<file path="config.mk">
export PLATFORM = ihp-sg13g2
export DESIGN_NAME = motor_drive_seq
export DESIGN_NICKNAME = d
export VERILOG_FILES = /design/src/rtl/motor_pkg.sv /design/src/rtl/pwm_gen.sv /design/src/rtl/motor_drive_seq.sv
export SDC_FILE = /design/constraint.sdc
export NUM_CORES = 1
export LEC_CHECK = 0
export ABC_CLOCK_PERIOD_IN_PS = 1800
export BUFFER_PORTS_ARGS = -buffer_cell sg13g2_buf_1
export CAP_MARGIN = 30
export CORE_UTILIZATION = 55
export DETAILED_ROUTE_END_ITERATION = 10
export PLACE_DENSITY_LB_ADDON = 0.3
export REMOVE_ABC_BUFFERS = 1
export SLEW_MARGIN = 20
export SYNTH_ARGS = -nofsm -noshare
export SYNTH_HDL_FRONTEND = slang
export SYNTH_SLANG_ARGS = --single-unit
</file>
<file path="constraint.sdc">
create_clock -name clk -period 1.8 [get_ports clk]
set_input_delay 0.45 -clock clk [delete_from_list [all_inputs] [get_ports clk]]
set_output_delay 0.45 -clock clk [all_outputs]
set_load 0.03 [all_outputs]
</file>
<file path="src/rtl/motor_pkg.sv">
// motor_pkg: shared types and constants for the motor_drive_seq H-bridge
// sequencer. Holds the FSM state encoding, duty constants and the decoder
// that turns one switch bank into a duty value.
package motor_pkg;

    typedef enum logic [1:0] {
        IDLE  = 2'd0,
        RUN   = 2'd1,
        DECEL = 2'd2,
        DEAD  = 2'd3
    } state_t;

    localparam int DUTY_W    = 7;
    localparam int DUTY_MAX  = 100;
    localparam int PWM_STEPS = 100;

    localparam logic [DUTY_W-1:0] DUTY_100 = DUTY_W'(DUTY_MAX);
    localparam logic [DUTY_W-1:0] DUTY_75  = 7'd75;
    localparam logic [DUTY_W-1:0] DUTY_50  = 7'd50;
    localparam logic [DUTY_W-1:0] DUTY_25  = 7'd25;

    // Highest set switch index wins; [0]=100 %, [3]=25 %, all clear = 0 %.
    function automatic logic [DUTY_W-1:0] bank_to_duty(input logic [3:0] bank);
        logic [DUTY_W-1:0] duty;
        if (bank[3])      duty = DUTY_25;
        else if (bank[2]) duty = DUTY_50;
        else if (bank[1]) duty = DUTY_75;
        else if (bank[0]) duty = DUTY_100;
        else              duty = '0;
        return duty;
    endfunction

endpackage

</file>
<file path="src/rtl/pwm_gen.sv">
// pwm_gen: PWM engine for one bridge channel. A prescaler divides clk into
// PWM steps, a step counter runs 0..PWM_STEPS-1, o_boundary strobes on the
// cycle the counter wraps, and the output compare is registered.
module pwm_gen
    import motor_pkg::*;
#(
    parameter int unsigned PWM_PRESC = 40
)(
    input  logic              clk,
    input  logic              rst,
    input  logic [DUTY_W-1:0] i_duty,
    input  logic              i_force,
    output logic              o_boundary,
    output logic              o_pwm
);

    localparam int unsigned       PRESC_W    = (PWM_PRESC > 1) ? $clog2(PWM_PRESC) : 1;
    localparam logic [PRESC_W-1:0] PRESC_LAST = PRESC_W'(PWM_PRESC - 1);
    localparam logic [DUTY_W-1:0]  STEP_LAST  = DUTY_W'(PWM_STEPS - 1);

    logic [PRESC_W-1:0] r_presc;
    logic [DUTY_W-1:0]  r_step;
    logic               r_pwm;
    logic               w_step_adv;

    assign w_step_adv = (r_presc == PRESC_LAST);
    assign o_boundary = w_step_adv && (r_step == STEP_LAST);
    assign o_pwm      = r_pwm;

    // Prescaler, step counter and registered duty compare.
    always_ff @(posedge clk) begin
        // NOTE: sequential state uses non-blocking assignments only, so every
        // flop samples the pre-edge values regardless of statement order.
        if (rst) begin
            r_presc <= '0;
            r_step  <= '0;
            r_pwm   <= 1'b0;
        end else begin
            r_presc <= w_step_adv ? '0 : r_presc + PRESC_W'(1);
            if (w_step_adv) begin
                r_step <= (r_step == STEP_LAST) ? '0 : r_step + DUTY_W'(1);
            end
            r_pwm <= i_force || (r_step < i_duty);
        end
    end

endmodule

</file>
<file path="src/rtl/motor_drive_seq.sv">
// motor_drive_seq: sequences one L298 H-bridge channel from forward/reverse
// switch banks. Synchronises and decodes the switches, ramps the duty toward
// the target, decelerates to zero and waits a dead time before reversing.
// Optional feature: define MOTOR_BRAKE_EN to drive fast brake (in1=in2=1,
// pwm high) in IDLE and DEAD instead of coasting.
module motor_drive_seq
    import motor_pkg::*;
#(
    parameter int unsigned PWM_PRESC   = 40,
    parameter int unsigned RAMP_DIV    = 100000,
    parameter int unsigned DEAD_CYC    = 500000,
    parameter int unsigned SYNC_STAGES = 2
)(
    input  logic              clk,
    input  logic              rst,
    input  logic [3:0]        sw_fwd,
    input  logic [3:0]        sw_rev,
    output logic              in1,
    output logic              in2,
    output logic              pwm_out,
    output logic [DUTY_W-1:0] duty_cur,
    output logic              dir_cur,
    output logic              busy,
    output logic              conflict
);

    localparam int unsigned       RAMP_W    = (RAMP_DIV > 1) ? $clog2(RAMP_DIV) : 1;
    localparam int unsigned       DEAD_W    = (DEAD_CYC > 1) ? $clog2(DEAD_CYC) : 1;
    localparam logic [RAMP_W-1:0] RAMP_LAST = RAMP_W'(RAMP_DIV - 1);
    localparam logic [DEAD_W-1:0] DEAD_LAST = DEAD_W'(DEAD_CYC - 1);

    logic [3:0]        r_sync_fwd [SYNC_STAGES];
    logic [3:0]        r_sync_rev [SYNC_STAGES];
    logic [RAMP_W-1:0] r_ramp_cnt;
    logic [DEAD_W-1:0] r_dead_cnt;
    logic [DUTY_W-1:0] r_duty_ramp;
    logic [DUTY_W-1:0] r_duty_cur;
    state_t            r_state;
    logic              r_dir_cur;
    logic              r_in1;
    logic              r_in2;
    logic              r_busy;

    logic [3:0]        w_fwd_bank;
    logic [3:0]        w_rev_bank;
    logic [DUTY_W-1:0] w_tgt_duty;
    logic              w_tgt_dir;
    logic              w_conflict;
    logic [DUTY_W-1:0] w_ramp_goal;
    logic [DUTY_W-1:0] w_ramp_next;
    logic              w_ramp_tick;
    logic              w_dead_done;
    logic              w_boundary;
    logic              w_pwm;
    state_t            w_state_next;
    logic              w_dir_next;
    logic              w_in1_next;
    logic              w_in2_next;
    logic              w_force;

    assign w_fwd_bank  = r_sync_fwd[SYNC_STAGES-1];
    assign w_rev_bank  = r_sync_rev[SYNC_STAGES-1];
    assign w_ramp_tick = (r_ramp_cnt == RAMP_LAST);
    assign w_dead_done = (r_state == DEAD) && (r_dead_cnt == DEAD_LAST);

    // Pick target duty/direction from the synchronised banks.
    always_comb begin
        // NOTE: every combinational output gets a default first so no path
        // leaves it unassigned and no latch is inferred.
        w_tgt_duty = '0;
        w_tgt_dir  = r_dir_cur;
        w_conflict = (w_fwd_bank != 4'd0) && (w_rev_bank != 4'd0);
        if (w_fwd_bank != 4'd0 && w_rev_bank == 4'd0) begin
            w_tgt_duty = bank_to_duty(w_fwd_bank);
            w_tgt_dir  = 1'b1;
        end else if (w_rev_bank != 4'd0 && w_fwd_bank == 4'd0) begin
            w_tgt_duty = bank_to_duty(w_rev_bank);
            w_tgt_dir  = 1'b0;
        end
    end

    // Ramp one step toward the goal on each tick; only RUN in the current
    // direction ramps up, every other case heads to zero.
    always_comb begin
        w_ramp_goal = '0;
        if (r_state == RUN && w_tgt_dir == r_dir_cur) begin
            w_ramp_goal = w_tgt_duty;
        end
        w_ramp_next = r_duty_ramp;
        if (w_ramp_tick) begin
            if (r_duty_ramp < w_ramp_goal)      w_ramp_next = r_duty_ramp + DUTY_W'(1);
            else if (r_duty_ramp > w_ramp_goal) w_ramp_next = r_duty_ramp - DUTY_W'(1);
        end
    end

    // Next-state and next-direction logic.
    always_comb begin
        w_state_next = r_state;
        w_dir_next   = r_dir_cur;
        case (r_state)
            IDLE: begin
                if (w_tgt_duty != '0) begin
                    w_state_next = RUN;
                    w_dir_next   = w_tgt_dir;
                end
            end
            RUN: begin
                if (w_tgt_duty != '0 && w_tgt_dir != r_dir_cur) begin
                    w_state_next = DECEL;
                end else if (w_tgt_duty == '0 && r_duty_cur == '0 && r_duty_ramp == '0) begin
                    w_state_next = IDLE;
                end
            end
            DECEL: begin
                if (w_tgt_duty != '0 && w_tgt_dir == r_dir_cur) begin
                    w_state_next = RUN;
                end else if (w_boundary && r_duty_cur == '0 && r_duty_ramp == '0) begin
                    w_state_next = DEAD;
                end
            end
            DEAD: begin
                if (w_dead_done) begin
                    w_dir_next   = w_tgt_dir;
                    w_state_next = (w_tgt_duty != '0) ? RUN : IDLE;
                end
            end
            default: w_state_next = IDLE;
        endcase
    end

    // Bridge pin and PWM-force decode from the next state, so pins switch on
    // the same edge as the state.
    always_comb begin
        w_in1_next = 1'b0;
        w_in2_next = 1'b0;
        w_force    = 1'b0;
        case (w_state_next)
            RUN, DECEL: begin
                w_in1_next = w_dir_next;
                w_in2_next = ~w_dir_next;
            end
            default: begin
`ifdef MOTOR_BRAKE_EN
                w_in1_next = 1'b1;
                w_in2_next = 1'b1;
                w_force    = 1'b1;
`else
                w_in1_next = 1'b0;
                w_in2_next = 1'b0;
                w_force    = 1'b0;
`endif
            end
        endcase
    end

    // Switch synchronisers.
    always_ff @(posedge clk) begin
        // NOTE: the synchroniser chain is cleared on reset so a stale switch
        // value cannot launch the motor straight out of reset.
        if (rst) begin
            for (int i = 0; i < SYNC_STAGES; i++) begin
                r_sync_fwd[i] <= '0;
                r_sync_rev[i] <= '0;
            end
        end else begin
            r_sync_fwd[0] <= sw_fwd;
            r_sync_rev[0] <= sw_rev;
            for (int i = 1; i < SYNC_STAGES; i++) begin
                r_sync_fwd[i] <= r_sync_fwd[i-1];
                r_sync_rev[i] <= r_sync_rev[i-1];
            end
        end
    end

    // Ramp/dead timers, duty registers, FSM state and registered pins.
    always_ff @(posedge clk) begin
        if (rst) begin
            r_ramp_cnt  <= '0;
            r_dead_cnt  <= '0;
            r_duty_ramp <= '0;
            r_duty_cur  <= '0;
            r_state     <= IDLE;
            r_dir_cur   <= 1'b1;
            r_in1       <= 1'b0;
            r_in2       <= 1'b0;
            r_busy      <= 1'b0;
        end else begin
            r_ramp_cnt  <= w_ramp_tick ? '0 : r_ramp_cnt + RAMP_W'(1);
            r_dead_cnt  <= (r_state == DEAD) ? r_dead_cnt + DEAD_W'(1) : '0;
            r_duty_ramp <= w_ramp_next;
            if (w_boundary) begin
                r_duty_cur <= w_ramp_next;
            end
            r_state   <= w_state_next;
            r_dir_cur <= w_dir_next;
            r_in1     <= w_in1_next;
            r_in2     <= w_in2_next;
            r_busy    <= (w_state_next == DECEL) || (w_state_next == DEAD);
        end
    end

    pwm_gen #(
        .PWM_PRESC (PWM_PRESC)
    ) u_pwm_gen (
        .clk        (clk),
        .rst        (rst),
        .i_duty     (r_duty_cur),
        .i_force    (w_force),
        .o_boundary (w_boundary),
        .o_pwm      (w_pwm)
    );

    assign in1      = r_in1;
    assign in2      = r_in2;
    assign pwm_out  = w_pwm;
    assign duty_cur = r_duty_cur;
    assign dir_cur  = r_dir_cur;
    assign busy     = r_busy;
    assign conflict = w_conflict;

endmodule
</file>
Yosys cells after proc, flatten, opt, wreduce, memory -nomap -nowiden
Memory sizes are Yosys's and may differ from the RTL's.
Index checks and enable logic that the tools add are counted.

word-level totals
  bits in registers = 70
  bits of input ports = 10
  word-level logic and storage cells = 104
  output and inout bits = 13
  memories kept = 2
  RAM bits = 16

cells by class
  eq/ne operators = 12
  bitwise operators = 7
  mux-type cells = 35
  magnitude comparators = 3
  add/sub/neg operators = 6
  reduce and logical (&&, ||, !) cells = 27

memories
  memory      depth  width  rd ports  clocked after memory_dff  write ports  RTL line               RTL
  r_sync_fwd  2      4      2         0                         2            motor_drive_seq.sv:32  logic [3:0] r_sync_fwd [SYNC_STAGES];
  r_sync_rev  2      4      2         0                         2            motor_drive_seq.sv:33  logic [3:0] r_sync_rev [SYNC_STAGES];

operator list
  operator                                                               number
  7-bit two-way mux                                                      15
  7-bit zero test                                                        3
  19-bit by 1-bit adder with 19-bit output, second input constant        1
  19-bit equality test, second input constant                            1
  17-bit by 1-bit adder with 17-bit output, second input constant        1
  17-bit equality test, second input constant                            1
  4-bit two-way mux                                                      4
  7-bit by 1-bit adder with 7-bit output, second input constant          2
  7-bit less-than comparator                                             2
  1-bit logical AND                                                      12
  2-bit two-way mux                                                      6
  2-bit OR reduction                                                     5
  2-bit equality test, second input constant                             4
  4-bit zero test                                                        2
  1-bit two-way mux                                                      8
  2-bit case mux with 4 select lines                                     1
  4-bit nonzero test                                                     2
  7-bit equality test, second input constant                             1
  7-bit > comparator                                                     1
  7-bit nonzero test                                                     1
  7-bit by 1-bit subtractor with 7-bit output, second input constant     1
  6-bit by 1-bit adder with 6-bit output, second input constant          1
  6-bit equality test, second input constant                             1
  2-bit by 1-bit equality test with 1-bit output, second input constant  2
  7 further kinds                                                        12

Longest topological paths before layout
Gate-level depths: netlist of the first run.
An unclocked memory read counts as a cell.

  depth in word-level cells = 17
  mapped depth = 13
  gate-level depth less buffers = 10

Hierarchy
Synthesis of the first run repeated with hierarchy kept, for this count alone.

unflattened totals
  cells, all modules = 540
  area, all modules = 8717.9 um2

modules (own cells, without submodules)
  module           times used  area an instance (um2)  sequential area each (um2)  cells each
  motor_drive_seq  1           7251.9                  3478.2                      445
  pwm_gen          1           1466.0                  685.8                       95

Least setup slack after synthesis of the first run
OpenSTA, ideal clock, no wires.

  path type = register to register
  from = mem r_sync_fwd[1][1], in the netlist r_sync_fwd[0][5]
  to = reg r_duty_ramp[5]
  slack = 0.023 ns
  setup time = 0.122 ns
  period minus slack after synthesis = 1.777 ns
  cell stages (with the launch flop) = 12
  data arrival time = 1.655 ns
  data required time = 1.678 ns
  path buffers = 1
  cells stage by stage = dfrbpq_1 or4_1 buf_4 a221oi_1 mux2_2 a21o_1 nand4_1 o21ai_1 a21o_2 nand2_2 o21ai_1 mux2_1

RTL lines
  element               RTL line                RTL
  start, declared       motor_drive_seq.sv:32
  end signal, assigned  motor_drive_seq.sv:190  r_duty_ramp <= w_ramp_next;
  end, declared         motor_drive_seq.sv:36   logic [DUTY_W-1:0] r_duty_ramp;

==> results.md, run 1 <==
- Status: finished with violations
- Violated checks: max-fanout violations, negative setup slack
- Slowest cell on crit path: or4_1
- Pre-CTS setup slack: -0.157 ns
- Tap Count: 0
- Leading cell type in the layout, fill and taps excluded: buf_1
- Fillers: 758
- Max_cap viols: 0
- Area occupied by multi-input gates: 3790 sq um
- Post-synthesis cell area: 8480 sq um
- FMAX: 512 MHz
- Clock Latency Late Sink: 0.34 ns
- FF+latch area: 4170 sq um
- Maximum root-to-sink buffer count: 2
- CP required: 2.01 ns
- Num CTS Buffers: 17
- Warnings, synthesis: 1
- Post-synthesis xor/xnor area fraction: 8.56%
- Tcrit/Tclk final: 108%
- Core Footprint: 15000 sq um
- Fin crit period: 1.95 ns
- # rows: 32
- H-tree Lvls: 4
- Dominant cell type by area after synthesis: dfrbpq_1
- Final setup skew: 0.00893 ns
- Wire per inst: 18.4 microns
- Tot Pwr: 4.11 mW
- First-pass detailed-route iteration total: 4
- Port bufs: 22
- R2R Path Start: r_sync_rev[0][7]
- WHS: 0.253 ns
- Static Leak: 357 nW
- Most frequent cells in the layout: buf_1 (90), tiehi (85), nor2_1 (81), dfrbpq_1 (81), inv_1 (36)
- Worst-Margin Slew: 0.281 ns
- Synth unique cells: 37
- Final wirelength: 12.7 mm
- Tightest slew margin relative to the limit: 88.8%
- DP HPWL: 9.47 mm
- Area Overhead vs Synth: 17.0%
- Register area share after synthesis: 49.1%
- DRC Markers: 0
- Multiplexer share of the synthesized area: 1.52%
- Initial antenna violation count: 0
- Crit path buf inv count: 3
- Seq pwr share: 63.9%
- Die Span Y: 159 microns
- First-pass GRT wire length: 21.1 mm
- P_int: 3.42 mW
- Clock slew at reported path FFs: 0.03 ns
- Most used cell, CP: nor4_2
- Total power density per cell area: 414 nW/um^2
- Fin cells: 690
- Clock network fraction of total power: 29.0%
- Global route overflow: 0
- Die Footprint: 25300 sq um
- Area contributors post-synth: dfrbpq_1 (49%), nor2_1 (7.0%), xnor2_1 (5.3%), xor2_1 (3.3%), nand3_1 (3.1%)
- Peak VDD IR: 11.0 mV
- Clk root buf: buf_4
- DRT antenna net count: 0
- Hold Crit Start: sw_rev[1]
- # IOs: 23
- Part of the power in combinational logic: 7.1%
- Total number of vias: 3767
- Largest family of logic cells by synthesized area: simple AND/OR/NAND/NOR gates
- CP Capture Type: register
- Initial Util: 56.6%
- Seq cells post-synth: 85
- Worst min-delay path class: in2reg
- Gpl congestion: 0.470
- Fin nets: 691
- Fraction of the mapped netlist area in simple logic gates: 27.8%
- Final setup viols: 13
- Delay-heaviest family, CP: simple AND/OR/NAND/NOR gates
- Die Wd: 159 microns
- Hold Fails Final Rpt: 0
- CTS tree: built
- Largest net degree at the start of global routing: 17
- Cells after DPL: 638
- CP peak stage delay: 0.25 ns
- Number of global-route vias before repair: 3667
- DR iter-0 viols: 206
- Slack of the critical path: -0.153 ns
- Antenna cell count: 0
- CP cell instances: or4_1, nand3_1, nand3_1, buf_4, buf_1, nor4_2, nor4_2, nor4_2, buf_2, nor4_2, a22oi_1, xor2_1, a21oi_1
- Crit path from: r_sync_rev[0][7]
- Layout cell share with drive strength beyond 1: 6.96%
- WP data arrival: 2.16 ns
- Crit-path max FO: 6
- Clock sinks: 85
- RSZ-0062 raised after global routing: true
- Switch share: 16.8%
- Post-DR vias/cell: 5.46
- Total GRT Usage: 6.97%
- Post-synthesis compound-gate area fraction: 6.29%
- Critical path class: reg2reg
- Syn_area_per_cell: 16.7 sq um
- Sw Pwr: 688 uW
- Syn Inst Count: 508
- Share of the synthesized area in the top cell type: 49.1%
- Startpoint types: register
- Pins Over Slew Limit: 0
- Pins over their fanout limit: 1
## registers in the layout (all words and copies together), names as in the netlist
register / flops
dir_cur: 1
duty_cur: 7
in1: 1
in2: 1
r_dead_cnt: 19
r_duty_ramp: 7
r_ramp_cnt: 17
r_state: 2
r_sync_fwd: 8
r_sync_rev: 8
u_pwm_gen.o_pwm: 1
u_pwm_gen.r_presc: 6
u_pwm_gen.r_step: 7
## power groups by stage
stage | Clock (mW) | Sequential (mW) | Combinational, mW
finish | 1.19 | 2.63 | 0.290
global route | 1.30 | 2.63 | 0.321
CTS | 1.22 | 2.62 | 0.272
detailed placement | 0 | 2.65 | 0.255
global placement | 0 | 2.65 | 0.251
floorplan | 0 | 2.66 | 0.164
## cell type report
cell class,instances,area share [%]
Sequential cell,85,42.0
Multi-Input combinational cell,367,38.2
Timing Repair Buffer,99,7.52
Tie cell,85,6.22
Clock buffer,17,3.95
Inverter,26,1.44
Clock inverter,11,0.603
## timing repair
item | CTS | global route
gates cloned | 0 | 0
hold buffers | 0 | 0
setup buffers | 12 | 12
gates resized for setup | 7 | 5
endpoints found under the setup margin | 13 | 20
pin swaps | 18 | 28
## cell usage after synthesis (all sizes together)
master and n:
dfrbpq 85, nor2 82, nand2 32, xnor2 31, buf 29, nand3 29
inv 26, nor2b 24, xor2 19, and2 17, nand4 16, o21ai 16
nor4 15, a21oi 12, nor3 12, a21o 10, nand2b 9, a22oi 8
and4 7, mux2 7, and3 6, a221oi 4, or2 4, nand3b 3
or3 2, or4 2, tiehi 1
## worst paths after layout
path / to / slack (ns) / cells past startpoint
worst max-delay path: duty_cur[2] / -0.15 / 13
worst min-delay path: r_sync_rev[0][1] / 0.25 / 2
worst max register to register: duty_cur[2] / -0.15 / 13
worst min register to register: r_sync_fwd[0][4] / 0.26 / 1
## through the flow
stage | util [%] | TNS [ns] | instance area, sq um
finish | 66.2 | -1.47 | 9920
global placement | 61.6 | -0.106 | 9220
detailed placement | 61.6 | -0.809 | 9220
floorplan | - | -0.0203 | 8670
CTS | 65.5 | -0.321 | 9810
global route | 66.2 | -3.44 | 9920
## worst reg2reg max path: stages (launching register included)
cell,delay [ns]
dfrbpq_2,0.21
or4_1,0.25
nand3_1,0.09
nand3_1,0.11
buf_4,0.11
buf_1,0.09
nor4_2,0.17
nor4_2,0.09
nor4_2,0.19
buf_2,0.13
nor4_2,0.04
a22oi_1,0.09
xor2_1,0.15
a21oi_1,0.09
## metal layers
metal	track usage (%)	routed length (microns)	up-vias	part of all wire, %
Metal1	-	-	2049	-
Metal2	19.2	7290	1629	57
Metal3	9.73	4830	89	38
Metal4	0.142	611	0	4.8
Metal5	0	0	-	0
## kinds of logic (layout without fill, tap and decap cells)
family                    count (synthesis)  after routing
xor gates and xnor gates                 50             50
buffers and inverters                    55            153
muxes                                     7              7
DFF                                      85             85
and+or+nand+nor                         260            260
other                                     1             85
AOI/OAI and AO/OA                        50             50
(Power assumes the default switching activity.)
==> run 2: changes to the inputs <==
- PLACE_DENSITY: not set -> 0.81
- PLACE_DENSITY_LB_ADDON: 0.3 -> not set
==> run 2 against run 1 <==
  * The flow still finishes with violations (max-fanout violations, negative setup slack)
  * Non-clock buffer count rose by 11
  * Count of clock-buffer cells in the layout did not move
  * Routed wire length rose by 5.1%
  * First-iteration DRC count rose by 43%
  * Clock power barely moved
  * Utilization rose by 0.92 points
  * Worst setup slack got worse by 0.025 ns
  * Critical endpoint is now duty_cur[4]
==> results.md, run 2 (synthesized netlist as in run 1, its figures left out) <==
- Fin nets: 702
- Area Overhead vs Synth: 18.6%
- CP Capture Type: register
- DP Area: 9230 sq um
- Worst min-delay path class: reg2reg
- Max_cap viols: 0
- # IOs: 23
- DRC Markers: 0
- Clock slew at reported path FFs: 0.03 ns
- Pre-CTS setup slack: -0.176 ns
- FMAX: 506 MHz
- Fillers: 738
- Largest register FFs: 19
- Maximum root-to-sink buffer count: 2
- Number of global-route vias before repair: 3814
- Static Leak: 356 nW
- Switch share: 16.6%
- R2R Path Start: r_sync_rev[0][4]
- Tightest slew margin relative to the limit: 86.9%
- First-pass GRT wire length: 22.2 mm
- Pins over their fanout limit: 1
- Clk root buf: buf_4
- Total GRT Usage: 7.37%
- RSZ-0062 raised after global routing: true
- WHS: 0.258 ns
- Setup TNS: -1.57 ns
- Initial Util: 56.6%
- Worst-Margin Slew: 0.329 ns
- Global route overflow: 0
- Clock Latency Late Sink: 0.33 ns
- CTS tree: built
- Initial antenna violation count: 0
- Antenna cell count: 0
- Clock sinks: 85
- Cells on worst reg2reg path: 15
- Tcrit/Tclk final: 110%
- Leading cell type in the layout, fill and taps excluded: buf_1
- Die Wd: 159 microns
- Largest net degree at the start of global routing: 17
- Startpoint types: register
- Final setup skew: 0.00409 ns
- WHS Path Cells: 1
- Hold Fails Final Rpt: 0
- Core Footprint: 15000 sq um
- Layout cell share with drive strength beyond 1: 9.13%
- Wire per inst: 19.1 microns
- Largest reg by FF count: r_dead_cnt
- Tap Count: 0
- Crit-path max FO: 6
- Final wirelength: 13.4 mm
- Total power density per cell area: 409 nW/um^2
- Total number of vias: 3875
- Peak VDD IR: 6.89 mV
- Port bufs: 22
- WP data arrival: 2.19 ns
- Post-route cell area: 10100 sq um
- Crit path from: r_sync_rev[0][4]
- Post-DR vias/cell: 5.53
- First-pass detailed-route iteration total: 4
- Final setup viols: 12
- DRT antenna net count: 0
- H-tree Lvls: 4
- Sw Pwr: 684 uW
- Part of the power in combinational logic: 7.9%
- Die Footprint: 25300 sq um
- Num CTS Buffers: 17
- # rows: 32
- Biggest regs: r_dead_cnt (19), r_ramp_cnt (17)
- # hold bufs at CTS: 0
- DP HPWL: 9.76 mm
- Slack of the critical path: -0.177 ns
- Status: finished with violations
- Clock network fraction of total power: 28.4%
- Pins Over Slew Limit: 0
- P_int: 3.43 mW
- Hold Crit Start: r_sync_rev[0][0]
- Seq pwr share: 63.7%
- Fin cells: 701
- CP required: 2.01 ns
- Gpl congestion: 0.483
- Fin crit period: 1.98 ns
- Critical path class: reg2reg
- Violated checks: max-fanout violations, negative setup slack
- Post-Route Utilization: 67.2%
- Cells after DPL: 638
- DR iter-0 viols: 294
- Most frequent cells in the layout: buf_1 (96), tiehi (85), dfrbpq_1 (79)
- Die Span Y: 159 microns
- Tot Pwr: 4.12 mW
## run 2: cell count changes in the layout (fill, tap and decap cells not counted), sizes merged
cell,change
buf,+11
## run 2: power by group through the flow
stage	combinational, mW	clock [mW]	sequential [mW]
6_report	0.323	1.17	2.62
5_1_grt	0.357	1.30	2.63
4_1_cts	0.285	1.21	2.62
3_5_place_dp	0.262	0	2.65
3_3_place_gp	0.253	0	2.65
2_1_floorplan	0.164	0	2.66
## run 2: timing repair
action / 4_1_cts / 5_1_grt
endpoints found under the setup margin: 14 / 20
setup buffers: 15 / 20
endpoints found under the hold margin: 0 / 0
resized for setup: 11 / 16
pin swaps: 35 / 29
## run 2: cell type report
class / instances / area (sq um) / area share (%)
clock buffer: 17 / 392 / 3.90
clock inverter: 11 / 59.9 / 0.595
inverter: 26 / 143 / 1.42
multi-input combinational: 367 / 3830 / 38.1
sequential: 85 / 4170 / 41.5
tie: 85 / 617 / 6.13
timing repair buffer: 110 / 846 / 8.40
## run 2: final timing paths
kind                       to  slack (ns)
max               duty_cur[4]       -0.18
min          r_sync_rev[0][4]        0.26
max reg2reg       duty_cur[4]       -0.18
min reg2reg  r_sync_rev[0][4]        0.26
## run 2: critical path, stage by stage, from the launching register on
cell,delay [ns]
dfrbpq_2,0.19
or4_1,0.26
buf_1,0.09
buf_1,0.06
buf_1,0.08
nand2_1,0.04
a221oi_1,0.09
a21o_1,0.14
nor4_2,0.21
nor2_2,0.08
a21oi_2,0.14
buf_2,0.12
nand2_2,0.10
buf_2,0.11
a21o_1,0.11
nand4_1,0.03
## run 2: routing by layer
metal   routed length, microns  part of all wire, %  track usage (%)  up-vias
Metal1                       -                    -                -     2069
Metal2                    7400                   55             20.6     1662
Metal3                    5000                   37             9.96      141
Metal4                     956                  7.2            0.266        3
Metal5                      16                 0.12                0        -
==> run 3: changes to the inputs <==
- ABC_AREA: not set -> 1
- MAX_ROUTING_LAYER: not set -> Metal4
- TNS_END_PERCENT: not set -> 50
==> run 3 against run 2 <==
  * The run still ends with max-fanout violations, negative setup slack unresolved
  * Routed wire length down 4.5%
  * Non-clock buffer count shrank 48
  * Largest power group unchanged
  * Critical path type unchanged
  * Cell count grew 0.29%
  * Synthesized cell count rose by 6.1%
  * Cell area decreased by 5.0%
  * Power fell by 0.21%
  * Utilization grew 0.53 points
  * Critical path depth increased by 5
  * Global-route usage rose by 2.7 points
  * Sequential power hardly changed
==> results.md, run 3 <==
- Clock Latency Late Sink: 0.34 ns
- Largest family of logic cells by synthesized area: simple AND/OR/NAND/NOR gates
- Die Footprint: 24300 sq um
- Violated checks: max-fanout violations, negative setup slack
- Number of global-route vias before repair: 3595
- Synth top cells by count: dfrbpq_1 (85), nand2_1 (76), nor2_1 (76)
- CTS tree: built
- Crit-path max FO: 7
- Post-synthesis xor/xnor area fraction: 1.08%
- Largest reg by FF count: r_dead_cnt
- CP cell instances: nor2_2, nand2_2, nand2_2, nand2_2, a21oi_2, buf_1, nand2_2, nand2_1, nand2_2, nor2_2, nand2_2, inv_2, nand2_2, nand2_2, buf_1, nand4_1, nand2_2, nand3_1, nand2_2, a21oi_2
- Num CTS Buffers: 17
- Synth unique cells: 30
- WP data arrival: 2.09 ns
- # rows: 31
- Port bufs: 22
- Clk root buf: buf_4
- RSZ-0062 raised after global routing: true
- Core Footprint: 14100 sq um
- CP Capture Type: register
- Fin cells: 703
- Initial Util: 57.0%
- Post-synth top flop: dfrbpq_1
- # IOs: 23
- DP Area: 8810 sq um
- Final setup skew: 0.00953 ns
- DR iter-0 viols: 230
- Multiplexer share of the synthesized area: 0%
- Post-DR vias/cell: 5.30
- Post-synthesis compound-gate area fraction: 4.28%
- Cell with the most instances after synthesis: dfrbpq_1
- Post-route cell area: 9560 sq um
- Pins over their fanout limit: 1
- Static Leak: 328 nW
- Tcrit/Tclk final: 104%
- Hold Fails Final Rpt: 0
- Wire per inst: 18.2 microns
- Area contributors post-synth: dfrbpq_1 (52%), nand2_1 (6.9%), nor2_1 (6.9%), nor3_1 (5.3%), nand2_2 (4.3%)
- Most used cell, CP: nand2_2
- Slack of the critical path: -0.0723 ns
- First-pass detailed-route iteration total: 4
- Worst min-delay path class: in2reg
- Post-synthesis cell area: 8050 sq um
- Clock slew at reported path FFs: 0.03 ns
- Fillers: 704
- DRC Markers: 0
- Total GRT Usage: 10.1%
- DP HPWL: 9.54 mm
- Total number of vias: 3723
- Antenna cell count: 0
- Register area share after synthesis: 51.7%
- Fin nets: 704
- Maximum root-to-sink buffer count: 2
- Die Wd: 156 microns
- CP peak stage delay: 0.20 ns
- Gpl congestion: 0.577
- Fin crit period: 1.87 ns
- WHS: 0.258 ns
- Layout cell share with drive strength beyond 1: 17.6%
- Tap Count: 0
- Initial antenna violation count: 0
- Largest register FFs: 19
- Syn_area_per_cell: 14.9 sq um
- Tightest slew margin relative to the limit: 88.5%
- Tot Pwr: 4.11 mW
- Leading cell type in the layout, fill and taps excluded: tiehi
- Final wirelength: 12.8 mm
- Setup TNS: -0.526 ns
- Clock sinks: 85
- Cells after DPL: 649
- Worst-Margin Slew: 0.288 ns
- Dominant cell type by area after synthesis: dfrbpq_1
- Pins Over Slew Limit: 0
- Global route overflow: 0
- Startpoint types: register
- Max_cap viols: 0
- Die Span Y: 156 microns
- Status: finished with violations
- # hold bufs at CTS: 0
- Final setup viols: 12
- Biggest regs: r_dead_cnt (19), r_ramp_cnt (17)
- Seq cells post-synth: 85
- Most frequent cells in the layout: tiehi (85), dfrbpq_1 (78), nor2_1 (74)
- DRT antenna net count: 0
- Pre-CTS setup slack: -0.0768 ns
- Total power density per cell area: 430 nW/um^2
- Warnings, synthesis: 1
- FF+latch area: 4180 sq um
- Critical path class: reg2reg
- Post-Route Utilization: 67.7%
- Slowest cell on crit path: dfrbpq_2
- Largest net degree at the start of global routing: 17
- Share of the synthesized area in the top cell type: 51.7%
- Area Overhead vs Synth: 18.8%
- Area occupied by multi-input gates: 3400 sq um
- H-tree Lvls: 4
- Syn Inst Count: 539
- FMAX: 534 MHz
- Fraction of the mapped netlist area in simple logic gates: 36.0%
- First-pass GRT wire length: 20.5 mm
- CP required: 2.02 ns
- Peak VDD IR: 8.73 mV
## run 3: where the power goes
part           internal (mW)  switching [mW]
Sequential              2.61          0.0218
Combinational          0.105           0.191
Clock                  0.689           0.491
Total                   3.41           0.704
## run 3: kinds of logic after synthesis
logic type | count (synthesis)
and+or+nand+nor | 330
xor gates and xnor gates | 6
buffers and inverters | 82
DFF | 85
other | 1
AOI/OAI and AO/OA | 35
## run 3: final timing paths
kind / from / to / slack [ns] / cells past startpoint
setup / recovery: r_sync_rev[0][7] / duty_cur[3] / -0.07 / 20
hold / removal: sw_rev[2] / r_sync_rev[0][2] / 0.26 / 2
setup reg to reg: r_sync_rev[0][7] / duty_cur[3] / -0.07 / 20
hold reg to reg: r_sync_rev[0][1] / r_sync_rev[0][5] / 0.26 / 1
## run 3: critical path, delay by kind of cell (launching register included)
| family | cells | cell delay (ns) |
|---|---|---|
| AND/OR/NAND/NOR | 15 | 1.13 |
| flip-flops | 1 | 0.20 |
| AO/OA/AOI/OAI | 2 | 0.20 |
| buffers and inverters | 3 | 0.25 |
## run 3: timing repair
item	4_1_cts	5_1_grt
resized for setup	3	28
pin swaps	6	18
setup buffers	8	18
setup endpoints to repair	13	17
## run 3: per-layer routing
layer   wire length [microns]  part of all wire, %  global-route usage, %
Metal3                   4810                   38                   10.1
Metal4                    738                  5.8                  0.282
Metal5                      0                    0                      -
Metal2                   7220                   57                   20.0
## run 3: final cells by class
class	instances	share of cell area [%]
multi-input cells	371	35.5
clock inverters	11	0.627
inverters	72	4.75
tie cells	85	6.46
clock buffers	17	4.10
repair buffers	62	4.82
flip-flops and latches	85	43.7
